$ cat config.mk
export PLATFORM = asap7
export DESIGN_NAME = wb_arbiter_flat
export DESIGN_NICKNAME = d
export VERILOG_FILES = /design/src/rtl/wb_arbiter_if.sv /design/src/rtl/wb_arbiter.sv /design/src/flat_wrapper.sv
export SDC_FILE = /design/constraint.sdc
export NUM_CORES = 1
export LEC_CHECK = 0
export BUFFER_PORTS_ARGS = -buffer_cell BUFx2_ASAP7_75t_R
export CAP_MARGIN = 20
export CORE_MARGIN = 2
export CORE_UTILIZATION = 40
export CORNER = TC
export CTS_CLUSTER_DIAMETER = 20
export DETAILED_ROUTE_END_ITERATION = 8
export PLACE_DENSITY_LB_ADDON = 0.3
export SLEW_MARGIN = 20
export SYNTH_ARGS = -nofsm -noshare
export SYNTH_HDL_FRONTEND = slang
export SYNTH_SLANG_ARGS = --single-unit
$ cat constraint.sdc
# times in ps, capacitances in fF
create_clock -name clk -period 375 [get_ports clk]
set_clock_uncertainty 10 [all_clocks]
set_input_delay 18.75 -clock clk [delete_from_list [all_inputs] [get_ports clk]]
set_output_delay 18.75 -clock clk [all_outputs]
set_load 5 [all_outputs]
$ cat src/rtl/wb_arbiter_if.sv
// Bus bundle for the writeback arbiter: ALU/memory result inputs, load scoreboard
// queries, and the registered register-file write port.
interface wb_arbiter_if #(
  parameter int WORD_LEN      = 32,
  parameter int REG_IDX_WIDTH = 5,
  parameter int ADDR_SIZE     = 32
);
  logic                     aluValid;
  logic [REG_IDX_WIDTH-1:0] aluAddr;
  logic [WORD_LEN-1:0]      aluData;
  logic [ADDR_SIZE-1:0]     aluPc;
  logic                     memValid;
  logic                     memReady;
  logic [REG_IDX_WIDTH-1:0] memAddr;
  logic [WORD_LEN-1:0]      memData;
  logic [ADDR_SIZE-1:0]     memPc;
  logic                     loadIssue;
  logic [REG_IDX_WIDTH-1:0] loadIssueAddr;
  logic [REG_IDX_WIDTH-1:0] readAddr1;
  logic [REG_IDX_WIDTH-1:0] readAddr2;
  logic                     busy1;
  logic                     busy2;
  logic                     writeEnable;
  logic [REG_IDX_WIDTH-1:0] writeAddr;
  logic [WORD_LEN-1:0]      writeData;
  logic [ADDR_SIZE-1:0]     pc;

  modport slave (
    input  aluValid, aluAddr, aluData, aluPc,
    input  memValid, memAddr, memData, memPc,
    input  loadIssue, loadIssueAddr, readAddr1, readAddr2,
    output memReady, busy1, busy2,
    output writeEnable, writeAddr, writeData, pc
  );

  modport master (
    output aluValid, aluAddr, aluData, aluPc,
    output memValid, memAddr, memData, memPc,
    output loadIssue, loadIssueAddr, readAddr1, readAddr2,
    input  memReady, busy1, busy2,
    input  writeEnable, writeAddr, writeData, pc
  );
endinterface

$ cat src/rtl/wb_arbiter.sv
// Writeback arbiter: ALU results first, then queued loads, then load bypass; keeps the
// pending-load scoreboard. Optional WB_STATS_EN adds write/stall counters.
module wb_arbiter #(
  parameter int WORD_LEN      = 32,
  parameter int REG_IDX_WIDTH = 5,
  parameter int ADDR_SIZE     = 32,
  parameter int REG_COUNT     = 32,
  parameter int FIFO_DEPTH    = 4
) (
  input  logic            clk,
  input  logic            rstn,
  wb_arbiter_if.slave     bus
`ifdef WB_STATS_EN
  ,
  output logic [31:0]     statWrites,
  output logic [31:0]     statStalls
`endif
);

  localparam int PTR_W = $clog2(FIFO_DEPTH);
  localparam int CNT_W = $clog2(FIFO_DEPTH + 1);

  typedef struct packed {
    logic [REG_IDX_WIDTH-1:0] addr;
    logic [WORD_LEN-1:0]      data;
    logic [ADDR_SIZE-1:0]     pc;
  } entry_t;

  entry_t                   fifo_q [FIFO_DEPTH];
  logic [PTR_W-1:0]         rd_ptr_q, rd_ptr_d;
  logic [PTR_W-1:0]         wr_ptr_q, wr_ptr_d;
  logic [CNT_W-1:0]         count_q, count_d;
  logic [REG_COUNT-1:0]     busy_q, busy_d;
  logic                     we_q, we_d;
  logic [REG_IDX_WIDTH-1:0] addr_q, addr_d;
  logic [WORD_LEN-1:0]      data_q, data_d;
  logic [ADDR_SIZE-1:0]     pc_q, pc_d;

  logic   fifo_empty, mem_ready, mem_acc, pop, bypass, push;
  entry_t head, mem_in;

  assign fifo_empty = (count_q == '0);
  // Ready depends only on the registered count, never on memValid.
  assign mem_ready  = rstn && (count_q != CNT_W'(FIFO_DEPTH));
  assign mem_acc    = bus.memValid && mem_ready;
  assign pop        = !bus.aluValid && !fifo_empty;
  assign bypass     = !bus.aluValid && fifo_empty && mem_acc;
  assign push       = mem_acc && !bypass;

  assign head   = fifo_q[rd_ptr_q];
  assign mem_in = '{addr: bus.memAddr, data: bus.memData, pc: bus.memPc};

  always_comb begin
    we_d     = 1'b0;
    addr_d   = addr_q;
    data_d   = data_q;
    pc_d     = pc_q;
    busy_d   = busy_q;
    rd_ptr_d = rd_ptr_q;
    wr_ptr_d = wr_ptr_q;
    count_d  = count_q;

    if (bus.aluValid) begin
      we_d   = (bus.aluAddr != '0);
      addr_d = bus.aluAddr;
      data_d = bus.aluData;
      pc_d   = bus.aluPc;
    end else if (pop) begin
      we_d             = (head.addr != '0);
      addr_d           = head.addr;
      data_d           = head.data;
      pc_d             = head.pc;
      busy_d[head.addr] = 1'b0;
      rd_ptr_d         = rd_ptr_q + 1'b1;
    end else if (bypass) begin
      we_d                = (mem_in.addr != '0);
      addr_d              = mem_in.addr;
      data_d              = mem_in.data;
      pc_d                = mem_in.pc;
      busy_d[mem_in.addr] = 1'b0;
    end

    if (push) wr_ptr_d = wr_ptr_q + 1'b1;

    case ({push, pop})
      2'b10:   count_d = count_q + 1'b1;
      2'b01:   count_d = count_q - 1'b1;
      default: count_d = count_q;
    endcase

    // A newly issuing load outranks a retiring one on the same register.
    if (bus.loadIssue) busy_d[bus.loadIssueAddr] = 1'b1;
    busy_d[0] = 1'b0;
  end

  always_ff @(posedge clk) begin
    if (!rstn) begin
      we_q     <= 1'b0;
      addr_q   <= '0;
      data_q   <= '0;
      pc_q     <= '0;
      busy_q   <= '0;
      rd_ptr_q <= '0;
      wr_ptr_q <= '0;
      count_q  <= '0;
    end else begin
      we_q     <= we_d;
      addr_q   <= addr_d;
      data_q   <= data_d;
      pc_q     <= pc_d;
      busy_q   <= busy_d;
      rd_ptr_q <= rd_ptr_d;
      wr_ptr_q <= wr_ptr_d;
      count_q  <= count_d;
    end
  end

  always_ff @(posedge clk) begin
    if (push) fifo_q[wr_ptr_q] <= mem_in;
  end

  assign bus.memReady    = mem_ready;
  assign bus.busy1       = busy_q[bus.readAddr1];
  assign bus.busy2       = busy_q[bus.readAddr2];
  assign bus.writeEnable = we_q;
  assign bus.writeAddr   = addr_q;
  assign bus.writeData   = data_q;
  assign bus.pc          = pc_q;

`ifdef WB_STATS_EN
  logic [31:0] stat_writes_q, stat_stalls_q;

  always_ff @(posedge clk) begin
    if (!rstn) begin
      stat_writes_q <= '0;
      stat_stalls_q <= '0;
    end else begin
      if (we_q) stat_writes_q <= stat_writes_q + 32'd1;
      if (bus.memValid && !mem_ready) stat_stalls_q <= stat_stalls_q + 32'd1;
    end
  end

  assign statWrites = stat_writes_q;
  assign statStalls = stat_stalls_q;
`endif

endmodule

$ cat src/flat_wrapper.sv
// flat-port wrapper written by rule: the top's interface ports become plain ports
module wb_arbiter_flat 
#(
  parameter int WORD_LEN      = 32,
  parameter int REG_IDX_WIDTH = 5,
  parameter int ADDR_SIZE     = 32,
  parameter int REG_COUNT     = 32,
  parameter int FIFO_DEPTH    = 4
)
  (clk, rstn, bus_aluValid, bus_aluAddr, bus_aluData, bus_aluPc, bus_memValid, bus_memAddr, bus_memData, bus_memPc, bus_loadIssue, bus_loadIssueAddr, bus_readAddr1, bus_readAddr2, bus_memReady, bus_busy1, bus_busy2, bus_writeEnable, bus_writeAddr, bus_writeData, bus_pc);
  wb_arbiter_if #(.WORD_LEN(WORD_LEN), .REG_IDX_WIDTH(REG_IDX_WIDTH), .ADDR_SIZE(ADDR_SIZE)) bus_i ();
  input  logic clk;
  input  logic rstn;
  input wire logic [$bits(bus_i.aluValid)-1:0] bus_aluValid;
  input wire logic [$bits(bus_i.aluAddr)-1:0] bus_aluAddr;
  input wire logic [$bits(bus_i.aluData)-1:0] bus_aluData;
  input wire logic [$bits(bus_i.aluPc)-1:0] bus_aluPc;
  input wire logic [$bits(bus_i.memValid)-1:0] bus_memValid;
  input wire logic [$bits(bus_i.memAddr)-1:0] bus_memAddr;
  input wire logic [$bits(bus_i.memData)-1:0] bus_memData;
  input wire logic [$bits(bus_i.memPc)-1:0] bus_memPc;
  input wire logic [$bits(bus_i.loadIssue)-1:0] bus_loadIssue;
  input wire logic [$bits(bus_i.loadIssueAddr)-1:0] bus_loadIssueAddr;
  input wire logic [$bits(bus_i.readAddr1)-1:0] bus_readAddr1;
  input wire logic [$bits(bus_i.readAddr2)-1:0] bus_readAddr2;
  output wire logic [$bits(bus_i.memReady)-1:0] bus_memReady;
  output wire logic [$bits(bus_i.busy1)-1:0] bus_busy1;
  output wire logic [$bits(bus_i.busy2)-1:0] bus_busy2;
  output wire logic [$bits(bus_i.writeEnable)-1:0] bus_writeEnable;
  output wire logic [$bits(bus_i.writeAddr)-1:0] bus_writeAddr;
  output wire logic [$bits(bus_i.writeData)-1:0] bus_writeData;
  output wire logic [$bits(bus_i.pc)-1:0] bus_pc;
  assign bus_i.aluValid = bus_aluValid;
  assign bus_i.aluAddr = bus_aluAddr;
  assign bus_i.aluData = bus_aluData;
  assign bus_i.aluPc = bus_aluPc;
  assign bus_i.memValid = bus_memValid;
  assign bus_i.memAddr = bus_memAddr;
  assign bus_i.memData = bus_memData;
  assign bus_i.memPc = bus_memPc;
  assign bus_i.loadIssue = bus_loadIssue;
  assign bus_i.loadIssueAddr = bus_loadIssueAddr;
  assign bus_i.readAddr1 = bus_readAddr1;
  assign bus_i.readAddr2 = bus_readAddr2;
  assign bus_memReady = bus_i.memReady;
  assign bus_busy1 = bus_i.busy1;
  assign bus_busy2 = bus_i.busy2;
  assign bus_writeEnable = bus_i.writeEnable;
  assign bus_writeAddr = bus_i.writeAddr;
  assign bus_writeData = bus_i.writeData;
  assign bus_pc = bus_i.pc;
  wb_arbiter #(.WORD_LEN(WORD_LEN), .REG_IDX_WIDTH(REG_IDX_WIDTH), .ADDR_SIZE(ADDR_SIZE), .REG_COUNT(REG_COUNT), .FIFO_DEPTH(FIFO_DEPTH)) u_core (.clk(clk), .rstn(rstn), .bus(bus_i));
endmodule
[Yosys cells after proc, flatten, opt, wreduce, memory -nomap -nowiden]
Memories as Yosys holds them, arrays and structs flattened. A register that Yosys moved wholly into a read port is not among the register bits.
Cells that the tools add are included.
W data, S select, Z words.
Cells by class
  add/subtract/negate cells: 4
  order comparisons: 8
  equality and inequality tests: 3
  mux-type cells: 31
  bitwise gates (word level): 6
  reduce and logical (&&, ||, !) cells: 19
Operators with widths (number)
  $mux W32: 10
  $and A32 B32 Y32: 2
  $not A32 Y32: 2
  $or A32 B32 Y32: 1
  $lt A5 B6 Y1 const B: 5
  $demux W1 S5: 3
  $ge A5 B1 Y1 const B: 3
  $mux W5: 3
  $reduce_bool A5 Y1: 3
  $bmux W1 S5: 2
  $mux W1: 10
  $logic_and A1 B1 Y1: 9
  $pmux W3 S2: 1
  $add A2 B1 Y2 const B: 2
  $mux W2: 2
  $add A3 B1 Y3 const B: 1
  $logic_not A1 Y1: 3
  $logic_not A3 Y1: 1
  $ne A3 B3 Y1 const B: 1
  $reduce_bool A3 Y1: 1
  $sub A3 B1 Y3 const B: 1
  $eq A2 B1 Y1 const B: 1
  $eq A2 B2 Y1 const B: 1
  $reduce_and A2 Y1: 1
  other kinds (2): 2
Word-level totals
  flip-flop bits (word level): 109
  bits in writable memories: 276
  input port bits: 158
  output and inout port bits: 73
  word-level logic and storage cells: 81
  memories: 1
Memories
  u_core.fifo_q: depth 4, bits a word 69, read ports 1, clocked after memory_dff 1, wr ports 1, line wb_arbiter.sv:29  | entry_t fifo_q [FIFO_DEPTH];

[Logic depth before layout (Yosys ltp)]
Gate-level depths: netlist of the first run.
  depth after elaboration: 11
  mapped depth: 9
  depth with buffers taken out: 5

[Least setup slack after synthesis of the first run]
Ideal clock, no wire load.
  path type: flip-flop to flip-flop
  start point: reg with a tool-made name
  end point: reg u_core.pc_q[0], in the netlist u_core.bus.pc[0]
  library setup time: 6.8 ps
  arrival time: 284.0 ps
  data required time: 358.2 ps
  path slack: 74.3 ps
  cell stages (with the launch flop): 9
  path buffers: 3
  clock period less this slack: 300.7 ps
  cells stage by stage: DFFHQNx1 > BUFx6f > BUFx6f > BUFx3 > NAND2x1 > OA211x2 > AO21x1 > AO222x2 > OA211x2
RTL lines
  to (signal assigned): line wb_arbiter.sv:110  | pc_q <= pc_d;
  to (decl): line wb_arbiter.sv:37  | logic [ADDR_SIZE-1:0] pc_q, pc_d;

[Worst setup path in the final report of the first run]
  start point: reg u_core.count_q[1]
  end point: mem u_core.fifo_q[0][43] (netlist name)
On the way
  cells in the longest elaborated chain, start to end: 8
  elaborated cells on any way between the ends: 10
  classes of those cells: eq/ne: 1; mux: 2; reduce/logical: 7
RTL lines
  from (decl): line wb_arbiter.sv:32  | logic [CNT_W-1:0] count_q, count_d;
  from (signal assigned): line wb_arbiter.sv:114  | count_q <= count_d;
  $ne A3 B3 Y1: line wb_arbiter.sv:44  | assign mem_ready = rstn && (count_q != CNT_W'(FIFO_DEPTH));
  $logic_and A1 B1 Y1: line wb_arbiter.sv:44
  $logic_and A1 B1 Y1: line wb_arbiter.sv:45  | assign mem_acc = bus.memValid && mem_ready;
  $logic_and A1 B1 Y1: line wb_arbiter.sv:47  | assign bypass = !bus.aluValid && fifo_empty && mem_acc;
  $logic_not A1 Y1: line wb_arbiter.sv:48  | assign push = mem_acc && !bypass;
  $logic_and A1 B1 Y1 *: line wb_arbiter.sv:48
  $mux W1 *: line wb_arbiter.sv:119  | if (push) fifo_q[wr_ptr_q] <= mem_in;
  $mux W1 (not written as such) *: line wb_arbiter.sv:119
  to (decl): line wb_arbiter.sv:29
Mark *: on every way between the ends. The rest lies on a longest branch, timed or not.

==> results by group, run 1 <==
Synth
  • Synthesis Warnings: 1
  • Avg Inst Size Synth: ~0.13 um2
  • Synth area leaders: DFFHQNx1, AO21x1, OA211x2
  • Area share of the largest cell type after synthesis: between 30 and 40%
  • Syn Std Cell Area: between 200 and 300 um2
  • Cell with the most instances after synthesis: DFFHQNx1
  • Commonest cells post-synth: DFFHQNx1, AO21x1, NOR2x1
  • Main combinational cell family by area after synthesis: compound AO/OA/AOI/OAI gates
  • Adder-cell share of the synthesized area: 0%
  • Register area share after synthesis: between 30% and 40%
  • Post-synthesis xor/xnor area fraction: less than 1%
  • Ys async rst share: 0%
  • Simple-gate area share of the yosys netlist: 23.69%
  • Post-synth net total: around 2300
  • Synth cell types: 39
  • Seq cells post-synth: about 390
  • Post-synthesis compound-gate area fraction: 27.52%
  • Cells after synthesis: roughly 2200
  • Area leader, netlist: DFFHQNx1
  • Top FF cell, synth: DFFHQNx1

Global routing
  • First-pass GRT wire length: approximately 12 mm
  • GRT M4 Usage: approximately 2.8%
  • Routing usage on M3: between 10% and 20%
  • M2 usage: a little over a fifth
  • GR peak layer: M2
  • Largest net degree at the start of global routing: around 120
  • Global Route Usage Sum: under 10%
  • Number of global-route vias before repair: about 21000
  • GRT overflow: 0

Worst hold path
  • Hold crit path type: input pin to flip-flop
  • Hold Crit Depth: 5
  • Worst hold start: bus_aluPc[19]
  • WHS Endpoint: u_core.bus.pc[19]$_SDFFE_PN0P_

Drt
  • Remaining DRCs: 0
  • Routed WL per cell: approximately 2.5 um
  • Pre-Repair DR Iteration Count: 4
  • DRT iter0 DRCs: 570
  • Antenna violation net count after detailed routing: 0
  • Via-to-Cell Ratio: about 7.5
  • Total routed wirelength: between 7 and 8 mm
  • Vias: approximately 23000

Floorplanning
  • Die width: 30.61 um
  • Row count: 97
  • Die area: 937.2 um2
  • Core outline area: ~690 um2
  • I/O pins: between 200 and 250
  • Initial Utilization: between 40% and 50%
  • Height of the die: a little over 30 um

CTS
  • Reg clk slew, reported paths: ~17 ps
  • Total CTS buffers: 23
  • Clk Latency, worst-skew pair: 97 ps
  • Sink Count: between 300 and 400
  • Clock root cell: BUFx8
  • CTS tree: done
  • H-tree levels: 1
  • Clock Path Buffers: 3

Timing
  • Final hold violation count: 0
  • Max Fclk: 2.691 GHz
  • Worst Tran Pin Value: ~200 ps
  • Max-slew violations: 0
  • Setup_tns: 0 ps
  • Tcrit/Tclk final: between 90% and 100%
  • Minimum clock period: around 370 ps
  • Final setup fails: 0
  • Normalized max-slew margin: approximately two fifths

Setup path
  • Reg2reg end: u_core.fifo_q[0][43]$_DFFE_PP_
  • Cells on worst reg2reg path: 7
  • WP data arrival: ~450 ps
  • R2R setup slack: 3 ps
  • FF-to-FF Start: u_core.count_q[1]$_SDFFE_PN0P_
  • Worst Setup Path Type: flip-flop to flip-flop
  • Required time worst endpoint: between 400 and 500 ps
  • Startpoint Class: flip-flop
  • CP endpoint kind: flip-flop
  • Worst-path maximum fanout: 76

Flow run
  • Max Cap Viol: 0

Layout
  • Antenna Cells: 0
  • Area growth from synthesis to layout: 21.62%
  • Final Cell Area: 344.6 um2
  • Final std cells w/o fill: about 3100
  • Final #Nets: approximately 3000
  • Share of layout cells above drive strength 1: 47.82%

Placement
  • Port Buf Inserts: 230
  • Detailed placement HPWL: ~4.8 mm
  • Final GP Congestion: roughly 0.55
  • Dpl cell area: just under 300 um2
  • DP Cell Count: around 2500

Power and ir drop
  • VDD IR max: about 5400 uV
  • PD cells: ~12000 mW/mm2
  • Leak Pwr: between 300 and 400 nW

Status
  • Status: finished, final reports clean
-- cells in the final DEF (no fill, tap or decap), types with 54 or more instances in the layout --
cell	count
AO21x1	270
OA211x2	175
INVx1	200
DFFHQNx1	382
AO222x2	57
OAI21x1	54
BUFx2	761
OR3x1	91
OR2x2	59
NAND2x1	130
AO21x2	65
AND2x4	66
NOR2x1	216
-- metrics by stage --
stage	setup slack, ps	hold slack, ps	total power [mW]	util, %
2_1_floorplan	74.25	16.95	2.738	-
3_3_place_gp	18.30	40.68	2.891	42.64
3_5_place_dp	11.43	40.90	2.905	42.64
4_1_cts	5.479	-26.21	3.959	49.40
5_1_grt	-0.09909	0.3848	4.075	49.62
6_report	3.428	5.462	3.968	49.62
-- critical path: stages, from the launching register on --
cell,delay [ps]
DFFHQNx2,78
AND3x4,45
NAND2x2,25
AND4x1,46
BUFx10,42
NOR2x1,28
AO21x1,27
BUFx2,20
-- timing repair --
action	4_1_cts	5_1_grt
gates resized for setup	0	8
setup endpoints to repair	0	60
hold endpoints to repair	379	11
hold buffers	513	14
setup buffers	0	3
-- logic make-up after synthesis --
logic type | after synthesis
AO/OA/AOI/OAI | 708
AND/OR/NAND/NOR | 706
buffers and inverters | 389
flip-flops | 386
XOR/XNOR | 2
-- report_power, final --
part	total [mW]	switching (mW)	leakage (nW)	internal, mW
sequential	1.83	0.184	87.2	1.64
combinational	1.20	0.535	216	0.668
clock	0.939	0.460	14.0	0.479
-- registers in the layout, indices dropped and copies added (netlist names), named ones only --
name	count
u_core.bus.pc	32
u_core.bus.writeAddr	5
u_core.bus.writeData	32
u_core.bus.writeEnable	1
u_core.busy_q	31
u_core.count_q	3
u_core.fifo_q	276
u_core.rd_ptr_q	2
u_core.wr_ptr_q	2
-- worst max path at each step --
stage | startpoint | end | cells past startpoint
global route | u_core.count_q[1]$_SDFFE_PN0P_ | u_core.fifo_q[3][45]$_DFFE_PP_ | 6
floorplan | flip-flop | u_core.bus.pc[0]$_SDFFE_PN0P_ | 8
CTS | u_core.count_q[1]$_SDFFE_PN0P_ | u_core.fifo_q[3][45]$_DFFE_PP_ | 6
global placement | u_core.count_q[1]$_SDFFE_PN0P_ | u_core.fifo_q[3][50]$_DFFE_PP_ | 6
detailed placement | u_core.count_q[1]$_SDFFE_PN0P_ | u_core.fifo_q[3][45]$_DFFE_PP_ | 6
finish | u_core.count_q[1]$_SDFFE_PN0P_ | u_core.fifo_q[0][43]$_DFFE_PP_ | 7
-- layout make-up --
cell class                      instances  area (um2)
Inverter                              202       8.894
Clock inverter                          9       1.123
Tap cell                              243       7.086
Fill cell                            3379       349.8
Clock buffer                           33       8.384
Multi-Input combinational cell       1416       145.6
Timing Repair Buffer                  802       60.86
Sequential cell                       386       112.6
-- metal layers --
| metal | share of wire (%) | wire (um) | up-vias |
|---|---|---|---|
| M7 | 0 | 0 | - |
| M6 | 0.16 | 12 | 0 |
| M5 | 3.4 | 263 | 4 |
| M4 | 11 | 883 | 210 |
| M3 | 48 | 3702 | 1542 |
| M2 | 37 | 2875 | 12500 |
| M1 | - | - | 8900 |
Power figures use the tool's default switching activity.
==> run 2: changes to the inputs <==
--- a/config.mk
+++ b/config.mk
@@ -12,7 +12,9 @@
 export CORNER = TC
 export CTS_CLUSTER_DIAMETER = 20
 export DETAILED_ROUTE_END_ITERATION = 8
+export HOLD_SLACK_MARGIN = 10.0
 export PLACE_DENSITY_LB_ADDON = 0.3
+export REMOVE_ABC_BUFFERS = 1
 export SLEW_MARGIN = 20
 export SYNTH_ARGS = -nofsm -noshare
 export SYNTH_HDL_FRONTEND = slang
==> results by group, run 2 (synthesis results as in run 1) <==
Timing
  • Final hold violation count: 0 (unchanged)
  • Tcrit/Tclk final: 99.20% (+0.12 points)
  • Final worst setup slack: 2.993 ps (-0.4346 ps)
  • Max-slew violations: 0 (unchanged)
  • Final setup fails: 0 (unchanged)
  • Setup_tns: 0 ps (unchanged)
  • Minimum clock period: 372.0 ps (+0.4346 ps)
  • Normalized max-slew margin: 36.95% (-2.1 points)
  • Worst Tran Pin Value: 201.8 ps (+6.751 ps)
  • Max Fclk: 2.688 GHz (-0.12%)

Placement
  • Setup WS pre-CTS: 31.50 ps (+20.06 ps)
  • Port Buf Inserts: 230 (unchanged)
  • Final GP Congestion: 0.5515 (-0.36%)
  • Detailed placement HPWL: 4.602 mm (-3.8%)
  • DP Cell Count: 2513 (-0.24%)

CTS
  • Clk Latency, worst-skew pair: 92 ps (-4 ps)
  • H-tree levels: 1 (unchanged)
  • Reg clk slew, reported paths: 21 ps (+4 ps)
  • Sink Count: 386 (unchanged)
  • Total CTS buffers: 21 (-8.7%)
  • Clock Path Buffers: 3 (unchanged)
  • CTS tree: done
  • Clock root cell: BUFx8

Global routing
  • GRT overflow: 0 (unchanged)
  • Global Route Usage Sum: 9.306% (-0.19 points)
  • Number of global-route vias before repair: 21250 (-0.99%)
  • Largest net degree at the start of global routing: 193 (+68%)
  • First-pass GRT wire length: 11.48 mm (-0.96%)

Drt
  • DRT iter0 DRCs: 561 (-1.6%)
  • Pre-Repair DR Iteration Count: 4 (unchanged)
  • Total routed wirelength: 7.909 mm (+2.2%)
  • Remaining DRCs: 0 (unchanged)
  • Antenna violation net count after detailed routing: 0 (unchanged)
  • Routed WL per cell: 2.497 um (-0.24%)
  • Vias: 23930 (+3.3%)
  • Via-to-Cell Ratio: 7.556 (+0.85%)

Layout
  • Antenna Cells: 0 (unchanged)
  • Area of the multi-input gates: 145.9 um2 (+0.20%)
  • Most common cell after layout, fill and taps aside: BUFx2
  • Register Area: 112.6 um2 (about the same)
  • Largest reg by FF count: u_core.fifo_q
  • Final #Nets: 3068 (+2.6%)
  • Most frequent cells in the layout: BUFx2, DFFHQNx1, AO21x1
  • Area growth from synthesis to layout: 24.97%
  • Largest register FFs: 276 (unchanged)
  • Layout fillers: 3449 (+2.1%)
  • Final std cells w/o fill: 3167 (+2.5%)
  • Share of layout cells above drive strength 1: 49.42% (+1.6 points)

Flow run
  • Max Cap Viol: 0 (unchanged)

Setup path
  • CP endpoint kind: flip-flop
  • Required time worst endpoint: 445 ps (-9 ps)
  • Crit-path cells: AND3x4 -> BUFx3 -> AND2x4 -> BUFx6f -> AO222x2 -> BUFx2 -> OA211x2
  • CP peak stage delay: 72 ps (-5 ps)
  • WP data arrival: 442 ps (-9 ps)
  • Worst Setup Path Type: flip-flop to flip-flop
  • Worst path slowest cell: DFFHQNx2
  • R2R setup slack: 3 ps (about the same)
  • Top delay family on crit path: compound AO/OA/AOI/OAI gates
  • WP buf/inv: 3 (+1)
  • Worst-path maximum fanout: 46 (-39%)
  • Startpoint Class: flip-flop

Status
  • Status: finished, final reports clean

Power and ir drop
  • Leak Pwr: 334.8 nW (+5.7%)
  • Sequential power share: 45.3% (-0.7 points)
  • Sw frac: 29.09% (-0.61 points)
  • VDD IR max: 4281 uV (-20%)
  • PD cells: 11370 mW/mm2 (-1.3%)
  • Net Sw Power: 1.171 mW (-0.63%)
  • Internal: 2.854 mW (+2.3%)
  • Clock network power share: 23.9% (+0.2 points)
  • Logic pwr share: 30.8% (+0.5 points)
  • Final Power: 4.026 mW (+1.4%)

Worst hold path
  • Hold crit path type: input pin to flip-flop

Floorplanning
  • Die area: 937.2 um2 (unchanged)
  • Core outline area: 694.4 um2 (unchanged)
  • Die width: 30.61 um (unchanged)
  • I/O pins: 231 (unchanged)
  • Height of the die: 30.61 um (unchanged)
  • Row count: 97 (unchanged)
  • Initial Utilization: 40.80% (unchanged)
==> run 2: cell count changes in the layout (fill, tap and decap cells not counted), sizes merged <==
cell / delta
INV: -4
BUF: +80
==> run 2: stage by stage <==
stage | hold slack, ps | instance area (um2) | utilization (%)
5_1_grt | 8.722 | 354.1 | 50.99
2_1_floorplan | 10.60 | 266.8 | -
3_3_place_gp | 40.45 | 296.1 | 42.64
4_1_cts | -25.77 | 343.1 | 49.42
6_report | 10.34 | 354.1 | 50.99
3_5_place_dp | 40.67 | 296.1 | 42.64
==> run 2: routing by layer <==
layer | GRT usage [%] | vias to the layer above | wire [um]
M7 | 0 | - | 0
M6 | 0 | 0 | 0
M5 | 1.775 | 0 | 242
M4 | 2.438 | 216 | 846
M3 | 19.33 | 1684 | 3817
M2 | 21.57 | 12970 | 3002
M1 | - | 9055 | -
==> run 2: worst paths after layout <==
check                                   from                               endpoint  cells past startpoint
max           u_core.count_q[1]$_SDFFE_PN0P_   u_core.bus.writeData[5]$_SDFFE_PN0P_                      7
min reg2reg  u_core.rd_ptr_q[1]$_SDFFE_PN0P_                              flip-flop                      2
max reg2reg   u_core.count_q[1]$_SDFFE_PN0P_   u_core.bus.writeData[5]$_SDFFE_PN0P_                      7
min                          bus_aluData[12]  u_core.bus.writeData[12]$_SDFFE_PN0P_                      6
==> run 2: power groups by stage <==
stage / Clock (mW) / Combinational (mW) / Sequential (mW)
global placement: 0 / 1.03 / 1.86
detailed placement: 0 / 1.04 / 1.87
CTS: 0.966 / 1.19 / 1.83
floorplan: 0 / 0.846 / 1.86
global route: 0.998 / 1.29 / 1.84
finish: 0.963 / 1.24 / 1.82
==> run 2: cell type report <==
| type | instances | share of cell area [%] |
|---|---|---|
| well taps | 243 | 2.001 |
| repair buffers | 883 | 19.72 |
| inverters | 202 | 2.512 |
| flip-flops and latches | 386 | 31.81 |
| clock buffers | 32 | 2.565 |
| clock inverters | 5 | 0.1894 |
| multi-input cells | 1416 | 41.20 |
==> run 2: repair_timing <==
item                                    CTS  global route
setup buffers                             0            18
endpoints found under the hold margin   383            35
endpoints found under the setup margin    0           136
gates resized for setup                   0            19
hold buffers                            512            78
==> run 2: worst reg2reg max path, stage delays in order (launching register included) <==
cell,delay (ps)
DFFHQNx2,72
AND3x4,38
BUFx3,21
AND2x4,25
BUFx6f,30
AO222x2,111
BUFx2,22
OA211x2,31
==> run 3: changes to the inputs <==
--- a/config.mk
+++ b/config.mk
@@ -5,7 +5,7 @@
 export SDC_FILE = /design/constraint.sdc
 export NUM_CORES = 1
 export LEC_CHECK = 0
-export BUFFER_PORTS_ARGS = -buffer_cell BUFx2_ASAP7_75t_R
+export BUFFER_PORTS_ARGS = -buffer_cell BUFx4_ASAP7_75t_R
 export CAP_MARGIN = 20
 export CORE_MARGIN = 2
 export CORE_UTILIZATION = 40
==> results by group, run 3 (synthesis results as in run 1) <==
CTS
  • H-tree levels: 1 (unchanged)
  • Clock root cell: BUFx8
  • Clock Path Buffers: 3 (unchanged)
  • Total CTS buffers: 22 (+4.8%)
  • Reg clk slew, reported paths: 16 ps (-5 ps)
  • CTS tree: done
  • Clk Latency, worst-skew pair: 93 ps (about the same)
  • Sink Count: 386 (unchanged)

Drt
  • Antenna violation net count after detailed routing: 0 (unchanged)
  • Routed WL per cell: 2.457 um (-1.6%)
  • Remaining DRCs: 0 (unchanged)
  • Total routed wirelength: 7.641 mm (-3.4%)
  • Via-to-Cell Ratio: 7.420 (-1.8%)
  • Vias: 23080 (-3.6%)
  • Pre-Repair DR Iteration Count: 4 (unchanged)
  • DRT iter0 DRCs: 582 (+3.7%)

Timing
  • Worst hold slack: 13.38 ps (+3.046 ps)
  • Final setup fails: 0 (unchanged)
  • Final worst setup slack: 5.192 ps (+2.199 ps)
  • Tcrit/Tclk final: 98.62% (-0.59 points)
  • Max-slew violations: 0 (unchanged)
  • Normalized max-slew margin: 38.24% (+1.3 points)
  • Max Fclk: 2.704 GHz (+0.59%)
  • Final hold violation count: 0 (unchanged)
  • Worst Tran Pin Value: 197.6 ps (-4.139 ps)
  • Minimum clock period: 369.8 ps (-2.199 ps)

Power and ir drop
  • PD cells: 11340 mW/mm2 (-0.28%)
  • VDD IR max: 5454 uV (+27%)
  • Internal: 2.855 mW (about the same)
  • Net Sw Power: 1.164 mW (-0.59%)
  • Final Power: 4.020 mW (-0.15%)
  • Sw frac: 28.96% (-0.13 points)
  • Leak Pwr: 336.5 nW (+0.50%)
  • Clock network power share: 23.4% (-0.5 points)
  • Sequential power share: 45.4% (about the same)
  • Logic pwr share: 31.1% (+0.3 points)

Layout
  • Final #Nets: 3009 (-1.9%)
  • Layout fillers: 3428 (-0.61%)
  • Largest register FFs: 276 (unchanged)
  • Most common cell after layout, fill and taps aside: BUFx2
  • Area growth from synthesis to layout: 25.13%
  • Largest reg by FF count: u_core.fifo_q
  • Most frequent cells in the layout: BUFx2, DFFHQNx1, AO21x1
  • Share of layout cells above drive strength 1: 48.24% (-1.2 points)
  • Antenna Cells: 0 (unchanged)

Status
  • Status: finished, final reports clean

Worst hold path
  • Hold Crit Depth: 6 (unchanged)
  • Hold crit path type: input pin to flip-flop
  • Worst hold start: bus_memValid
  • WHS Endpoint: u_core.count_q[1]$_SDFFE_PN0P_

Setup path
  • Required time worst endpoint: 448 ps (+2 ps)
  • Cells on worst reg2reg path: 7 (unchanged)
  • Startpoint Class: flip-flop
  • CP endpoint kind: flip-flop
  • R2R setup slack: 5 ps (+2 ps)
  • Reg2reg end: u_core.fifo_q[3][52]$_DFFE_PP_
  • Worst-path maximum fanout: 53 (+15%)
  • FF-to-FF Start: u_core.count_q[1]$_SDFFE_PN0P_
  • Worst Setup Path Type: flip-flop to flip-flop
  • WP data arrival: 442 ps (about the same)

Placement
  • Setup WS pre-CTS: 13.55 ps (-17.95 ps)
  • Detailed placement HPWL: 4.646 mm (+0.95%)
  • Port Buf Inserts: 230 (unchanged)
  • Final GP Congestion: 0.5412 (-1.9%)

Floorplanning
  • Initial Utilization: 40.80% (unchanged)
  • Die area: 937.2 um2 (unchanged)
  • Row count: 97 (unchanged)
  • Height of the die: 30.61 um (unchanged)
  • Core outline area: 694.4 um2 (unchanged)
  • I/O pins: 231 (unchanged)
  • Die width: 30.61 um (unchanged)

Global routing
  • Largest net degree at the start of global routing: 115 (-40%)
  • Number of global-route vias before repair: 21350 (+0.49%)
  • Global Route Usage Sum: 9.252% (-0.054 points)
  • GRT overflow: 0 (unchanged)
  • First-pass GRT wire length: 11.37 mm (-0.95%)

Flow run
  • Max Cap Viol: 0 (unchanged)
-- run 3: changes by cell type in the layout (fill, tap and decap cells not counted), moves of 3 or more --
cell / before / now
BUFx2: 820 / 536
BUFx4: 0 / 230
BUFx10: 5 / 2
BUFx16f: 26 / 23
BUFx24: 9 / 6
BUFx4f: 3 / 6
-- run 3: power groups by stage --
stage | sequential [mW] | combinational (mW) | clock, mW
final | 1.83 | 1.25 | 0.941
after global routing | 1.84 | 1.31 | 0.979
after CTS | 1.83 | 1.23 | 0.949
after detailed placement | 1.87 | 1.07 | 0
after global placement | 1.86 | 1.06 | 0
after floorplan | 1.86 | 0.846 | 0
-- run 3: metrics by stage --
stage	std cells	TNS (ps)	area, um2	util (%)
floorplan	2004	-201281	266.8	-
global placement	2516	0	303.0	43.63
detailed placement	2516	0	303.0	43.63
CTS	3068	0	349.9	50.39
global route	3110	-0.1844	354.5	51.05
finish	3110	0	354.5	51.05
-- run 3: metal layers --
metal  vias up  share of wire (%)  track usage [%]  wire length [um]
M4         210                 11            2.409               808
M6           0                  0                0                 0
M7           -                  0                0                 0
M5           0                3.2            1.876               248
M2       12480                 38            21.14              2876
M3        1442                 49            19.40              3707
M1        8940                  -                -                 -
-- run 3: what timing repair did --
action / CTS / global route
setup buffers: 0 / 16
endpoints found under the setup margin: 0 / 141
endpoints found under the hold margin: 379 / 11
hold buffers: 512 / 22
resized for setup: 0 / 12
-- run 3: worst max-delay path, cell delays in order (launching register included) --
cell and delay (ps):
DFFHQNx2 75, AND3x4 39, BUFx3 21, AND2x4 33, OR4x1 51, BUFx10 41
AND2x4 39, AO21x2 25
-- run 3: worst max-delay path by stage --
stage | depth (start not counted) | from | endpoint | slack (ps)
after floorplan | 5 | flip-flop | u_core.busy_q[27]$_SDFF_PN0_ | -999
after global placement | 6 | u_core.count_q[1]$_SDFFE_PN0P_ | u_core.bus.pc[2]$_SDFFE_PN0P_ | 18
after detailed placement | 6 | u_core.count_q[1]$_SDFFE_PN0P_ | u_core.fifo_q[3][8]$_DFFE_PP_ | 14
after CTS | 6 | u_core.count_q[1]$_SDFFE_PN0P_ | u_core.fifo_q[3][24]$_DFFE_PP_ | 4
after global routing | 8 | u_core.count_q[1]$_SDFFE_PN0P_ | u_core.fifo_q[1][2]$_DFFE_PP_ | -0.2
final | 7 | u_core.count_q[1]$_SDFFE_PN0P_ | u_core.fifo_q[3][52]$_DFFE_PP_ | 5
-- run 3: cell type report --
cell class                 instances  area [um2]  share of cell area [%]
timing repair buffer             822       70.39                   19.86
clock inverter                     6      0.7436                  0.2097
tap                              243       7.086                   1.999
inverter                         202       8.894                   2.509
clock buffer                      34       8.865                   2.501
sequential                       386       112.6                   31.77
multi-input combinational       1417       145.9                   41.16
